$ cat config.mk
export PLATFORM = asap7
export DESIGN_NAME = addint_arbiter_flat
export DESIGN_NICKNAME = d
export VERILOG_FILES = /design/src/rtl/addint_arbiter_if.sv /design/src/rtl/addint_arbiter.sv /design/src/flat_wrapper.sv
export SDC_FILE = /design/constraint.sdc
export NUM_CORES = 1
export LEC_CHECK = 0
export ABC_AREA = 1
export BUFFER_PORTS_ARGS = -buffer_cell BUFx2_ASAP7_75t_R
export CAP_MARGIN = 20
export CORE_ASPECT_RATIO = 0.5
export CORE_MARGIN = 1
export CORE_UTILIZATION = 56
export CORNER = BC
export CTS_CLUSTER_SIZE = 14
export DETAILED_ROUTE_END_ITERATION = 16
export PLACE_DENSITY_LB_ADDON = 0.15
export REMOVE_ABC_BUFFERS = 1
export SYNTH_ARGS = -nofsm -noshare
export SYNTH_HDL_FRONTEND = slang
export SYNTH_SLANG_ARGS = --single-unit
$ cat constraint.sdc
# times in ps, capacitances in fF
create_clock -name clk -period 500 [get_ports clk]
set_clock_uncertainty 15 [all_clocks]
set_input_delay 75 -clock clk [delete_from_list [all_inputs] [get_ports clk]]
set_output_delay 75 -clock clk [all_outputs]
set_load 5 [all_outputs]
$ cat src/rtl/addint_arbiter_if.sv
// Requester and result handshake bundle for the shared adder arbiter.
// master drives operations and consumes results; slave is the arbiter.
interface addint_arbiter_if #(
  parameter int WIDTH = 32,
  parameter int NREQ  = 4
);
  localparam int IDW = $clog2(NREQ);

  logic [NREQ-1:0]       req_valid;
  logic [NREQ-1:0]       req_ready;
  logic [NREQ-1:0]       req_sub;
  logic [NREQ*WIDTH-1:0] req_x;
  logic [NREQ*WIDTH-1:0] req_y;
  logic                  out_valid;
  logic                  out_ready;
  logic [IDW-1:0]        out_id;
  logic [WIDTH-1:0]      out_result;
  logic                  out_cout;
  logic                  out_ovfl;

  modport master (
    output req_valid, req_sub, req_x, req_y, out_ready,
    input  req_ready, out_valid, out_id, out_result,
    input  out_cout, out_ovfl
  );

  modport slave (
    input  req_valid, req_sub, req_x, req_y, out_ready,
    output req_ready, out_valid, out_id, out_result,
    output out_cout, out_ovfl
  );
endinterface

$ cat src/rtl/addint_arbiter.sv
// Round-robin shared signed add/subtract unit with a
// one-entry tagged result register.
module addint_arbiter #(
  parameter int WIDTH = 32,
  parameter int NREQ  = 4
) (
  input logic         clk,
  input logic         rst,
  addint_arbiter_if.slave bus
);
  localparam int IDW = $clog2(NREQ);

  typedef enum logic {EMPTY, FULL} state_t;

  state_t           state_q;
  state_t           state_d;
  logic [IDW-1:0]   ptr;
  logic [IDW-1:0]   gid;
  logic             found;
  logic             avail;
  logic             fire;
  logic [WIDTH-1:0] xs;
  logic [WIDTH-1:0] ys;
  logic [WIDTH-1:0] ym;
  logic             ss;
  logic [WIDTH:0]   sum;
  logic             ovf;
  logic [IDW-1:0]   rid;
  logic [WIDTH-1:0] rres;
  logic             rcout;
  logic             rovfl;

  // first valid requester at or after ptr, wrapping
  always_comb begin
    found = 1'b0;
    gid   = '0;
    for (int k = 0; k < NREQ; k++) begin
      if (!found &&
          bus.req_valid[(int'(ptr) + k) % NREQ]) begin
        found = 1'b1;
        gid   = IDW'((int'(ptr) + k) % NREQ);
      end
    end
  end

  assign avail = (state_q == EMPTY) || bus.out_ready;
  assign fire  = found && avail && !rst;

  assign bus.req_ready =
    fire ? (NREQ'(1) << gid) : '0;

  assign xs = bus.req_x[int'(gid)*WIDTH +: WIDTH];
  assign ys = bus.req_y[int'(gid)*WIDTH +: WIDTH];
  assign ss = bus.req_sub[gid];
  assign ym = ys ^ {WIDTH{ss}};

  assign sum = {1'b0, xs} + {1'b0, ym}
             + {{WIDTH{1'b0}}, ss};

  // same-sign operands giving a different-sign sum
  assign ovf = (xs[WIDTH-1] == ym[WIDTH-1])
            && (sum[WIDTH-1] != xs[WIDTH-1]);

  always_ff @(posedge clk) begin
    if (rst) state_q <= EMPTY;
    else     state_q <= state_d;
  end

  always_comb begin
    state_d = state_q;
    unique case (state_q)
      EMPTY: if (fire) state_d = FULL;
      FULL: begin
        if (fire)               state_d = FULL;
        else if (bus.out_ready) state_d = EMPTY;
      end
      default: state_d = EMPTY;
    endcase
  end

  always_ff @(posedge clk) begin
    if (rst) begin
      ptr   <= '0;
      rid   <= '0;
      rres  <= '0;
      rcout <= 1'b0;
      rovfl <= 1'b0;
    end else if (fire) begin
      ptr   <= (gid == IDW'(NREQ-1)) ? '0 : gid + 1'b1;
      rid   <= gid;
      rres  <= sum[WIDTH-1:0];
      rcout <= sum[WIDTH] ^ ss;
      rovfl <= ovf;
    end
  end

  assign bus.out_valid  = (state_q == FULL);
  assign bus.out_id     = rid;
  assign bus.out_result = rres;
  assign bus.out_cout   = rcout;
  assign bus.out_ovfl   = rovfl;
endmodule

$ cat src/flat_wrapper.sv
// flat-port wrapper written by rule: the top's interface ports become plain ports
module addint_arbiter_flat 
#(
  parameter int WIDTH = 32,
  parameter int NREQ  = 4
)
  (clk, rst, bus_req_valid, bus_req_sub, bus_req_x, bus_req_y, bus_out_ready, bus_req_ready, bus_out_valid, bus_out_id, bus_out_result, bus_out_cout, bus_out_ovfl);
  addint_arbiter_if #(.WIDTH(WIDTH), .NREQ(NREQ)) bus_i ();
  input logic clk;
  input logic rst;
  input wire logic [$bits(bus_i.req_valid)-1:0] bus_req_valid;
  input wire logic [$bits(bus_i.req_sub)-1:0] bus_req_sub;
  input wire logic [$bits(bus_i.req_x)-1:0] bus_req_x;
  input wire logic [$bits(bus_i.req_y)-1:0] bus_req_y;
  input wire logic [$bits(bus_i.out_ready)-1:0] bus_out_ready;
  output wire logic [$bits(bus_i.req_ready)-1:0] bus_req_ready;
  output wire logic [$bits(bus_i.out_valid)-1:0] bus_out_valid;
  output wire logic [$bits(bus_i.out_id)-1:0] bus_out_id;
  output wire logic [$bits(bus_i.out_result)-1:0] bus_out_result;
  output wire logic [$bits(bus_i.out_cout)-1:0] bus_out_cout;
  output wire logic [$bits(bus_i.out_ovfl)-1:0] bus_out_ovfl;
  assign bus_i.req_valid = bus_req_valid;
  assign bus_i.req_sub = bus_req_sub;
  assign bus_i.req_x = bus_req_x;
  assign bus_i.req_y = bus_req_y;
  assign bus_i.out_ready = bus_out_ready;
  assign bus_req_ready = bus_i.req_ready;
  assign bus_out_valid = bus_i.out_valid;
  assign bus_out_id = bus_i.out_id;
  assign bus_out_result = bus_i.out_result;
  assign bus_out_cout = bus_i.out_cout;
  assign bus_out_ovfl = bus_i.out_ovfl;
  addint_arbiter #(.WIDTH(WIDTH), .NREQ(NREQ)) u_core (.clk(clk), .rst(rst), .bus(bus_i));
endmodule
==> impl_metrics.env, run 1 <==
export IMPL_outcome="finished, final reports clean"
export IMPL_cpMaxStageDelayCell="XOR2x2_ASAP7_75t_R"
export IMPL_path_max_fanout=24
export IMPL_drcViolationCount=0
export IMPL_final_nets=2151
export IMPL_synth_avg_cell_area_sq_um=0.102
export IMPL_synth_sequential_area_ratio_pct=7.66
export IMPL_vias_in_the_first_global_route=13200
export IMPL_vias=13800
export IMPL_arrival_ps=501
export IMPL_crit_path_end_kind="flip-flop"
export IMPL_most_common_library_cell_in_the_layout_ignoring_fill_and_taps="NAND2x1_ASAP7_75t_R"
export IMPL_place_inst=1957
export IMPL_final_period_minus_worst_setup_slack_ps=490
export IMPL_cts_clk_slew_worst_paths_ps=12
export IMPL_timing_worst_setup_path_type="reg2reg"
export IMPL_max_slew_margin_pct=60.6
export IMPL_antenna_diode_count=0
export IMPL_areaGrowthSynthToFinish_pct=24.0
export IMPL_drt_initial_drc_count=192
export IMPL_synth_cells=1461
export IMPL_io_pins=308
export IMPL_tritoncts="built"
export IMPL_cts_hold_buffers_added=0
export IMPL_achievable_frequency_mhz=2040
export IMPL_worstMarginPinSlew_ps=126
export IMPL_place_gp_congestion=0.653
export IMPL_root_buffer_cell="BUFx8_ASAP7_75t_R"
export IMPL_warning_count_from_the_yosys_run=1
export IMPL_postSynth_topFlopCell="DFFHQNx1_ASAP7_75t_R"
export IMPL_dieWidth_um=25.0
export IMPL_grt_overflow_total=0
export IMPL_final_layout_size_suffix_gt1_share_pct=34.7
export IMPL_startpoint_type="flip-flop"
export IMPL_portBuffers=307
export IMPL_synth_top_area_share_pct=19.4
export IMPL_cts_max_path_buffers=2
export IMPL_numCtsBuffers=5
export IMPL_synth_cell_type_count=35
export IMPL_grt_max_degree=35
export IMPL_timing_hold_violations_final=0
export IMPL_filler_cell_count=1525
export IMPL_layout_common_cells="329 x NAND2x1_ASAP7_75t_R, 307 x BUFx2_ASAP7_75t_R, 216 x INVx1_ASAP7_75t_R, 202 x NOR2x1_ASAP7_75t_R, 196 x AOI21x1_ASAP7_75t_R"
export IMPL_timing_critical_path_slowest_cell_delay_ps=43
export IMPL_setup_violations_final=0
export IMPL_die_height_um=13.5
export IMPL_required_ps=511
export IMPL_synth_area_leader_cell="NAND2x1_ASAP7_75t_R"
export IMPL_crit_chain="BUFx6f, INVx3, NAND2x1, NAND2x1, NOR2x2, NAND2x1, NOR2x1, NAND2x2, NAND2x1, NOR2x2, OAI21x1, NAND2x2, BUFx6f, XOR2x2, XNOR2x2, NOR2x1, NAND2x1, NOR2x1, NAND2x1, AOI21x1, NOR2x1, XNOR2x1, AOI21x1"
export IMPL_global_route_usage_total_pct=14.9
export IMPL_routed_wirelength_um=4180
export IMPL_ys_ff_latch=39
export IMPL_vias_per_cell=7.03
export IMPL_async_flop_share_pct=0
export IMPL_setup_repair_after_global_routing_missed_its_margin="true"
export IMPL_max_slew_violation_count=0
export IMPL_rows=42
export IMPL_initial_utilization_pct=57.1
export IMPL_detailedRoute_firstPassIterationCount=4
export IMPL_cp_common_cell="NAND2x1_ASAP7_75t_R"
export IMPL_synthTopCellsByArea="NAND2x1_ASAP7_75t_R 19%, AOI21x1_ASAP7_75t_R 15%, NOR2x1_ASAP7_75t_R 12%"
export IMPL_cts_sinks=39
export IMPL_fin_crit_sh_pct=97.9
export IMPL_core_region_area_sq_um=260
export IMPL_finish_utilization_pct=70.8
export IMPL_postRouteAntennaNets=0
export IMPL_timing_max_cap_violations=0
export IMPL_clock_latency_on_the_worst_skew_pair_ps=36
export IMPL_fp_dieArea_sq_um=338
export IMPL_cts_max_level=2
export IMPL_final_cells=1968
export IMPL_routed_wire_length_per_instance_um=2.12
export IMPL_synth_area_sq_um=148
export IMPL_dpl_hpwl_um=3740
export IMPL_grt_first_pass_wirelength_um=6410
export IMPL_hold_path_class="reg2reg"
-- path summary, 6_finish.rpt --
check | end | slack, ps | cells past startpoint | from
worst min register to register | u_core.bus.out_result[1]$_SDFFE_PP0P_ | 22 | 1 | u_core.bus.out_result[1]$_SDFFE_PP0P_
worst max-delay path | u_core.bus.out_result[31]$_SDFFE_PP0P_ | 10 | 23 | u_core.ptr[0]$_SDFFE_PP0P_
worst min-delay path | u_core.bus.out_result[1]$_SDFFE_PP0P_ | 22 | 1 | u_core.bus.out_result[1]$_SDFFE_PP0P_
worst max register to register | u_core.bus.out_result[31]$_SDFFE_PP0P_ | 10 | 23 | u_core.ptr[0]$_SDFFE_PP0P_
-- logic make-up (layout without fill, tap and decap cells) --
logic type	count (synthesis)	count (layout)	synth area share (%)
buffers and inverters	288	711	11.5
adders and majority gates	2	2	0.226
and+or+nand+nor	606	606	37.5
xor gates and xnor gates	85	85	9.28
DFF	39	39	7.66
AOI/OAI and AO/OA	441	441	33.8
-- per-stage QoR --
stage	worst slack (ps)	cell area (sq um)	hold slack [ps]	setup TNS [ps]
after global routing	-1.51	184	23.3	-2.29
after global placement	-6.41	182	21.1	-31.7
after detailed placement	-14.1	182	21.3	-177
final	10.5	184	21.5	0
after CTS	12.2	184	21.7	0
after floorplan	-489	141	20.1	-17507
-- repair_timing --
item | 4_1_cts | 5_1_grt
setup endpoints to repair | 0 | 15
gates resized for setup | 0 | 4
setup buffers | 0 | 3
-- area by class of cell --
type	instances	area (sq um)	area share (%)
Clock buffer	7	1.22	0.665
Clock inverter	1	0.0729	0.0396
Inverter	224	9.97	5.41
Multi-Input combinational cell	1134	120	65.2
Sequential cell	39	11.4	6.17
Tap cell	84	2.45	1.33
Timing Repair Buffer	479	39.1	21.2
-- state kept, by name, indices dropped and copies added, names as in the netlist --
signal / flops
u_core.bus.out_valid: 1
u_core.bus.out_ovfl: 1
u_core.bus.out_cout: 1
u_core.bus.out_id: 2
u_core.bus.out_result: 32
u_core.ptr: 2
-- critical path: cells and delay by family (launching register included) --
kind	cells	cell delay (ps)
AOI/OAI and AO/OA	3	44
buffers and inverters	3	60
and+or+nand+nor	14	195
DFF	1	38
xor gates and xnor gates	3	92
-- cell usage after synthesis (2+ instances only) --
cell type / count
AO21x1_ASAP7_75t_R: 45
NOR3x1_ASAP7_75t_R: 7
AOI22x1_ASAP7_75t_R: 10
NAND2x1_ASAP7_75t_R: 329
BUFx12f_ASAP7_75t_R: 4
AOI21x1_ASAP7_75t_R: 196
NAND3x1_ASAP7_75t_R: 10
NOR2x1_ASAP7_75t_R: 203
OA21x2_ASAP7_75t_R: 38
XNOR2x2_ASAP7_75t_R: 12
BUFx6f_ASAP7_75t_R: 15
OAI21x1_ASAP7_75t_R: 135
INVx3_ASAP7_75t_R: 2
OAI22x1_ASAP7_75t_R: 8
AO22x1_ASAP7_75t_R: 7
XOR2x2_ASAP7_75t_R: 63
XOR2x1_ASAP7_75t_R: 9
BUFx3_ASAP7_75t_R: 11
NOR2x2_ASAP7_75t_R: 9
AND3x1_ASAP7_75t_R: 15
BUFx2_ASAP7_75t_R: 23
BUFx4f_ASAP7_75t_R: 11
INVx1_ASAP7_75t_R: 216
INVx2_ASAP7_75t_R: 5
DFFHQNx1_ASAP7_75t_R: 39
AND2x2_ASAP7_75t_R: 20
NAND2x2_ASAP7_75t_R: 11
-- routing by layer --
metal  vias to the layer above  track usage (%)  wire length (um)
M1                        5427                -                 -
M7                           -                0                 0
M4                         241             5.53               657
M2                        7165             36.5              1550
M3                        1003             26.4              1740
M5                           2             4.46               227
M6                           0                0                 0
Power of run 1 is left out: the tool's default activity adds up to more than one toggle a clock period on the data nets, which glitch-free logic cannot reach.
==> run 2: changes to the inputs <==
--- a/config.mk
+++ b/config.mk
@@ -5,12 +5,11 @@
 export SDC_FILE = /design/constraint.sdc
 export NUM_CORES = 1
 export LEC_CHECK = 0
-export ABC_AREA = 1
 export BUFFER_PORTS_ARGS = -buffer_cell BUFx2_ASAP7_75t_R
 export CAP_MARGIN = 20
 export CORE_ASPECT_RATIO = 0.5
 export CORE_MARGIN = 1
-export CORE_UTILIZATION = 56
+export CORE_UTILIZATION = 55
 export CORNER = BC
 export CTS_CLUSTER_SIZE = 14
 export DETAILED_ROUTE_END_ITERATION = 16
==> run 2 against run 1 <==
Wire length fell by 11%. Utilization fell by 4.1 points. Via count fell by 9.4%. Cell count fell by 25%. Synthesized area fell by 7.8%. Synthesized cell count fell by 26%. Global-route usage fell by 1.3 points. Worst setup slack improved by 19 ps. Critical path depth fell by 5. Critical endpoint is now u_core.bus.out_result[22]$_SDFFE_PP0P_.
==> impl_metrics.env, run 2 <==
export IMPL_outcome="finished, final reports clean"
export IMPL_portBuffers=307
export IMPL_core_region_area_sq_um=246
export IMPL_power_density_nw_per_um2=16000
export IMPL_crit_chain="BUFx2, NAND2x1, OA211x2, OAI21x1, AOI211x1, OA211x2, AO21x1, FAx1, INVx1, AND3x1, OA22x2, AO221x1, AND3x1, OA211x2, OA211x2, AO21x2, XNOR2x2, OAI21x1"
export IMPL_fin_setup_tns_ps=0
export IMPL_cts_repair_timing_setup_buffer_count=0
export IMPL_async_flop_share_pct=0
export IMPL_warning_count_from_the_yosys_run=1
export IMPL_timing_worst_setup_path_type="in2reg"
export IMPL_rows=41
export IMPL_detailedRoute_firstPassIterationCount=4
export IMPL_grt_overflow_total=0
export IMPL_dieWidth_um=24.3
export IMPL_routed_wire_length_per_instance_um=2.53
export IMPL_max_slew_margin_pct=60.5
export IMPL_cts_hold_buffers_added=0
export IMPL_p_leak_nw=100
export IMPL_grt_first_pass_wirelength_um=5800
export IMPL_routed_wirelength_um=3730
export IMPL_synthTopCellsByArea="AO211x2_ASAP7_75t_R 16%, OA211x2_ASAP7_75t_R 11%, AND2x2_ASAP7_75t_R 8.9%"
export IMPL_ys_ff_latch=39
export IMPL_place_gp_congestion=0.617
export IMPL_vias=12500
export IMPL_synth_top_area_share_pct=16.0
export IMPL_final_nets=1659
export IMPL_setup_violations_final=0
export IMPL_arrival_ps=482
export IMPL_vias_in_the_first_global_route=11900
export IMPL_grt_max_degree=49
export IMPL_timing_hold_violations_final=0
export IMPL_synth_fa_ha_area_share_pct=2.45
export IMPL_synth_area_sq_um=137
export IMPL_cts_sinks=39
export IMPL_required_ps=511
export IMPL_path_max_fanout=8
export IMPL_die_height_um=13.2
export IMPL_largest_register_ff_count=32
export IMPL_synthTopCellsByCount="139 x AND2x2_ASAP7_75t_R, 128 x OA211x2_ASAP7_75t_R, 94 x AO211x2_ASAP7_75t_R"
export IMPL_drcViolationCount=0
export IMPL_synth_sequential_area_ratio_pct=8.31
export IMPL_fin_crit_sh_pct=94.2
export IMPL_antenna_diode_count=0
export IMPL_postRouteAntennaNets=0
export IMPL_setup_repair_after_global_routing_missed_its_margin="false"
export IMPL_synth_cells=1085
export IMPL_global_route_usage_total_pct=13.6
export IMPL_areaGrowthSynthToFinish_pct=20.0
export IMPL_startpoint_type="input port"
export IMPL_hold_path_class="reg2reg"
export IMPL_clock_latency_on_the_worst_skew_pair_ps=38
export IMPL_tritoncts="built"
export IMPL_layout_common_cells="307 x BUFx2_ASAP7_75t_R, 139 x AND2x2_ASAP7_75t_R, 128 x OA211x2_ASAP7_75t_R, 94 x AO211x2_ASAP7_75t_R, 69 x AO21x1_ASAP7_75t_R"
export IMPL_cts_resized_gates=0
export IMPL_worstMarginPinSlew_ps=127
export IMPL_hold_slack_ps=28.2
export IMPL_io_pins=308
export IMPL_synth_compound_gate_area_share_pct=54.3
export IMPL_postSynth_topFlopCell="DFFHQNx1_ASAP7_75t_R"
export IMPL_vias_per_cell=8.51
export IMPL_achievable_frequency_mhz=2120
export IMPL_timing_critical_path_slowest_cell_delay_ps=34
export IMPL_synth_cell_type_count=41
export IMPL_yosys_area_share_xor_xnor_pct=7.85
export IMPL_root_buffer_cell="BUFx8_ASAP7_75t_R"
export IMPL_dr_wl_m4_um=353
export IMPL_most_common_library_cell_in_the_layout_ignoring_fill_and_taps="BUFx2_ASAP7_75t_R"
export IMPL_final_period_minus_worst_setup_slack_ps=471
export IMPL_post_synth_and_or_nand_nor_area_fraction_pct=20.4
export IMPL_cts_max_path_buffers=2
export IMPL_vdd_ir_drop_max_mv=5.59
export IMPL_cpMaxStageDelayCell="OA211x2_ASAP7_75t_R"
export IMPL_synth_avg_cell_area_sq_um=0.126
export IMPL_numCtsBuffers=5
export IMPL_final_layout_size_suffix_gt1_share_pct=66.5
export IMPL_timing_max_cap_violations=0
export IMPL_synth_area_leader_cell="AO211x2_ASAP7_75t_R"
export IMPL_initial_utilization_pct=55.6
export IMPL_max_slew_violation_count=0
export IMPL_top_count_cell_post_synth="AND2x2_ASAP7_75t_R"
export IMPL_dpl_hpwl_um=3070
export IMPL_drt_initial_drc_count=303
export IMPL_synth_comb_area_leader="compound AO/OA/AOI/OAI gates"
export IMPL_cts_clk_slew_worst_paths_ps=14
export IMPL_crit_path_end_kind="flip-flop"
export IMPL_final_cells=1474
export IMPL_m2_length_um=1330
export IMPL_fp_dieArea_sq_um=320
export IMPL_place_inst=1466
export IMPL_route_m3_wl_um=1800
export IMPL_cts_max_level=2
export IMPL_cp_common_cell="OA211x2_ASAP7_75t_R"
==> run 2: worst max-delay path: cells and delay by family <==
family	cells	cell delay, ps
xor+xnor	1	21
buf+inv	2	27
compound gates	11	280
simple gates	3	47
fa+ha+maj	1	25
==> run 2: where the power goes <==
group	internal (mW)	total [mW]	switching, mW
Sequential	0.203	0.228	0.0243
Combinational	1.20	2.29	1.09
Clock	0.0614	0.110	0.0489
Total	1.46	2.63	1.16
==> run 2: metal layers <==
layer | global-route usage, % | vias up | part of all wire [%]
M1 | - | 4765 | -
M2 | 30.1 | 6679 | 36
M3 | 28.3 | 837 | 48
M4 | 2.57 | 259 | 9.5
M5 | 5.17 | 0 | 6.5
M6 | 0 | 0 | 0
M7 | 0 | - | 0
==> run 2: kinds of logic (layout without fill, tap and decap cells) <==
kind of cell    Yosys count  count (layout)
flops                    39              39
xor+xnor                 67              67
simple gates            311             311
buf+inv                 143             450
compound gates          500             500
fa+ha+maj                25              25
==> run 2: cell type report <==
cell class	count	area, sq um
clock buffer	6	1.11
clock inverter	2	0.175
fill	1373	82.0
inverter	53	2.32
multi-input combinational	903	116
sequential	39	11.4
tap	82	2.39
timing repair buffer	389	30.5
==> run 2: through the flow <==
step | worst slack (ps) | utilization [%] | area, sq um | total power [mW]
finish | 29.0 | 66.7 | 164 | 2.63
global route | 21.8 | 66.7 | 164 | 2.72
CTS | 33.7 | 66.7 | 164 | 2.62
detailed placement | -7.12 | 66.2 | 163 | 2.51
global placement | -1.63 | 66.2 | 163 | 2.49
floorplan | -539 | - | 130 | 2.16
==> run 2: worst paths after layout <==
path | slack, ps | end | cells past startpoint | startpoint
min | 28 | u_core.bus.out_result[10]$_SDFFE_PP0P_ | 2 | u_core.bus.out_result[10]$_SDFFE_PP0P_
max reg2reg | 30 | u_core.bus.out_result[22]$_SDFFE_PP0P_ | 17 | u_core.ptr[0]$_SDFFE_PP0P_
min reg2reg | 28 | u_core.bus.out_result[10]$_SDFFE_PP0P_ | 2 | u_core.bus.out_result[10]$_SDFFE_PP0P_
max | 29 | u_core.bus.out_result[22]$_SDFFE_PP0P_ | 18 | bus_req_valid[0]
Note: power is estimated with default switching activity, not from simulation.
==> run 3: changes to the inputs <==
--- a/config.mk
+++ b/config.mk
@@ -5,14 +5,14 @@
 export SDC_FILE = /design/constraint.sdc
 export NUM_CORES = 1
 export LEC_CHECK = 0
-export BUFFER_PORTS_ARGS = -buffer_cell BUFx2_ASAP7_75t_R
 export CAP_MARGIN = 20
 export CORE_ASPECT_RATIO = 0.5
 export CORE_MARGIN = 1
-export CORE_UTILIZATION = 55
+export CORE_UTILIZATION = 60
 export CORNER = BC
 export CTS_CLUSTER_SIZE = 14
 export DETAILED_ROUTE_END_ITERATION = 16
+export DONT_BUFFER_PORTS = 1
 export PLACE_DENSITY_LB_ADDON = 0.15
 export REMOVE_ABC_BUFFERS = 1
 export SYNTH_ARGS = -nofsm -noshare
==> constraint.sdc (replaced) <==
# times in ps, capacitances in fF
create_clock -name clk -period 580 [get_ports clk]
set_clock_uncertainty 15 [all_clocks]
set_input_delay 87 -clock clk [delete_from_list [all_inputs] [get_ports clk]]
set_output_delay 87 -clock clk [all_outputs]
set_load 5 [all_outputs]
==> run 3 against run 2 <==
Utilization down 5.9 points. Total power down 20%. Global-route usage down 0.43 points. Worst setup slack better by 18 ps. Clock-buffer cell count up 2. Critical path depth unchanged. Wire length down 9.2%. Combinational power down 22%. Sequential share of layout area up 1.4 points. Cell count down 25%. Critical endpoint unchanged. Largest power group unchanged. Highest routed layer unchanged.
==> impl_metrics.env, run 3 (same netlist as run 2, synthesis figures left out) <==
export IMPL_routed_wirelength_um=3390
export IMPL_cts_sinks=39
export IMPL_grt_first_pass_wirelength_um=5120
export IMPL_largest_register_ff_count=32
export IMPL_initial_utilization_pct=61.0
export IMPL_crit_path_end_kind="flip-flop"
export IMPL_global_route_usage_total_pct=13.2
export IMPL_dpl_cell_area_sq_um=135
export IMPL_numCtsBuffers=5
export IMPL_most_common_library_cell_in_the_layout_ignoring_fill_and_taps="AND2x2_ASAP7_75t_R"
export IMPL_combPwrFrac_pct=85.2
export IMPL_rows=39
export IMPL_power_switching_fraction_pct=45.3
export IMPL_tritoncts="built"
export IMPL_root_buffer_cell="BUFx8_ASAP7_75t_R"
export IMPL_p_leak_nw=81.6
export IMPL_layout_cell_area_excl_fill_sq_um=137
export IMPL_drcViolationCount=0
export IMPL_path_max_fanout=41
export IMPL_m2_length_um=1280
export IMPL_layout_common_cells="139 x AND2x2_ASAP7_75t_R, 128 x OA211x2_ASAP7_75t_R, 94 x AO211x2_ASAP7_75t_R, 69 x AO21x1_ASAP7_75t_R, 61 x AOI211x1_ASAP7_75t_R"
export IMPL_vias_per_cell=9.76
export IMPL_power_switching_mw=0.953
export IMPL_required_ps=590
export IMPL_areaGrowthSynthToFinish_pct=-0.287
export IMPL_final_cells=1106
export IMPL_place_gp_congestion=0.623
export IMPL_max_slew_margin_pct=53.3
export IMPL_cts_max_level=2
export IMPL_p_int_mw=1.15
export IMPL_setup_violations_final=0
export IMPL_power_density_nw_per_um2=15400
export IMPL_setup_repair_after_global_routing_missed_its_margin="false"
export IMPL_timing_worst_setup_path_type="reg2reg"
export IMPL_final_layout_size_suffix_gt1_share_pct=54.6
export IMPL_sequential_cell_area_sq_um=11.4
export IMPL_arrival_ps=543
export IMPL_vdd_ir_drop_max_mv=6.26
export IMPL_startpoint_type="flip-flop"
export IMPL_postRouteAntennaNets=0
export IMPL_dpl_hpwl_um=2740
export IMPL_vias=10800
export IMPL_filler_cell_count=1196
export IMPL_finish_utilization_pct=60.8
export IMPL_io_pins=308
export IMPL_routed_wire_length_per_instance_um=3.06
export IMPL_place_inst=1098
export IMPL_drt_initial_drc_count=226
export IMPL_final_period_minus_worst_setup_slack_ps=533
export IMPL_worstMarginPinSlew_ps=149
export IMPL_cts_resized_gates=0
export IMPL_multi_input_combinational_cell_area_sq_um=116
export IMPL_grt_overflow_total=0
export IMPL_antenna_diode_count=0
export IMPL_route_m3_wl_um=1510
export IMPL_fp_dieArea_sq_um=296
export IMPL_grt_max_degree=84
export IMPL_cts_hold_buffers_added=0
export IMPL_fin_crit_sh_pct=91.9
export IMPL_timing_hold_violations_final=0
export IMPL_cts_max_path_buffers=2
export IMPL_portBuffers=0
export IMPL_core_region_area_sq_um=225
export IMPL_hold_path_class="reg2reg"
export IMPL_cts_repair_timing_setup_buffer_count=0
export IMPL_achievable_frequency_mhz=1880
export IMPL_die_height_um=12.7
export IMPL_power_sequential_fraction_pct=9.3
export IMPL_max_slew_violation_count=0
export IMPL_p_clk_share_pct=5.4
export IMPL_dieWidth_um=23.4
export IMPL_vias_in_the_first_global_route=9937
export IMPL_final_nets=1295
export IMPL_cts_clk_slew_worst_paths_ps=12
export IMPL_timing_max_cap_violations=0
export IMPL_dr_wl_m4_um=371
export IMPL_outcome="finished, final reports clean"
export IMPL_detailedRoute_firstPassIterationCount=4
export IMPL_clock_latency_on_the_worst_skew_pair_ps=37
[run 3: critical path: stages (launching register included)]
cell and delay [ps]:
DFFHQNx1_ASAP7_75t_R 48, NAND2x1_ASAP7_75t_R 10, OA211x2_ASAP7_75t_R 33, BUFx3_ASAP7_75t_R 34
OA211x2_ASAP7_75t_R 40, AO211x2_ASAP7_75t_R 34, OA211x2_ASAP7_75t_R 43, AO21x1_ASAP7_75t_R 21
FAx1_ASAP7_75t_R 24, INVx1_ASAP7_75t_R 13, AND3x1_ASAP7_75t_R 15, OA22x2_ASAP7_75t_R 17
AO221x1_ASAP7_75t_R 27, AND3x1_ASAP7_75t_R 23, OA211x2_ASAP7_75t_R 27, OA211x2_ASAP7_75t_R 25
AO21x2_ASAP7_75t_R 24, XNOR2x2_ASAP7_75t_R 21, OAI21x1_ASAP7_75t_R 8
[run 3: path summary, 6_finish.rpt]
| check | slack [ps] | cells after the start | startpoint | end |
|---|---|---|---|---|
| max reg2reg | 47 | 18 | u_core.ptr[0]$_SDFFE_PP0P_ | u_core.bus.out_result[22]$_SDFFE_PP0P_ |
| min reg2reg | 28 | 2 | u_core.bus.out_result[19]$_SDFFE_PP0P_ | u_core.bus.out_result[19]$_SDFFE_PP0P_ |
| min | 28 | 2 | u_core.bus.out_result[19]$_SDFFE_PP0P_ | u_core.bus.out_result[19]$_SDFFE_PP0P_ |
| max | 47 | 18 | u_core.ptr[0]$_SDFFE_PP0P_ | u_core.bus.out_result[22]$_SDFFE_PP0P_ |
[run 3: stage by stage]
step / power (mW) / setup WS (ps) / setup TNS (ps) / hold WS, ps
3_5_place_dp: 1.98 / 16.0 / 0 / 27.8
2_1_floorplan: 1.87 / -471 / -14674 / 26.7
3_3_place_gp: 1.97 / 23.7 / 0 / 27.7
5_1_grt: 2.18 / 37.8 / 0 / 29.3
4_1_cts: 2.10 / 55.4 / 0 / 28.5
6_report: 2.10 / 46.9 / 0 / 28.4
[run 3: per-layer routing]
| layer | global-route usage, % | share of wire (%) | vias to the layer above |
|---|---|---|---|
| M5 | 4.64 | 6.6 | 0 |
| M3 | 24.9 | 45 | 743 |
| M1 | - | - | 4037 |
| M6 | 0 | 0 | 0 |
| M2 | 31.1 | 38 | 5768 |
| M4 | 3.97 | 11 | 243 |
| M7 | 0 | 0 | - |
[run 3: layout make-up]
cell class | instances | area share [%]
Clock buffer | 8 | 1.19
Inverter | 53 | 1.70
Multi-Input combinational cell | 903 | 85.3
Sequential cell | 39 | 8.33
Tap cell | 78 | 1.67
Timing Repair Buffer | 25 | 1.86
[run 3: power groups by stage]
stage | Sequential (mW) | Combinational, mW | Clock, mW
floorplan | 0.197 | 1.67 | 0
global placement | 0.199 | 1.77 | 0
detailed placement | 0.200 | 1.78 | 0
CTS | 0.196 | 1.79 | 0.115
global route | 0.198 | 1.86 | 0.118
finish | 0.196 | 1.79 | 0.114
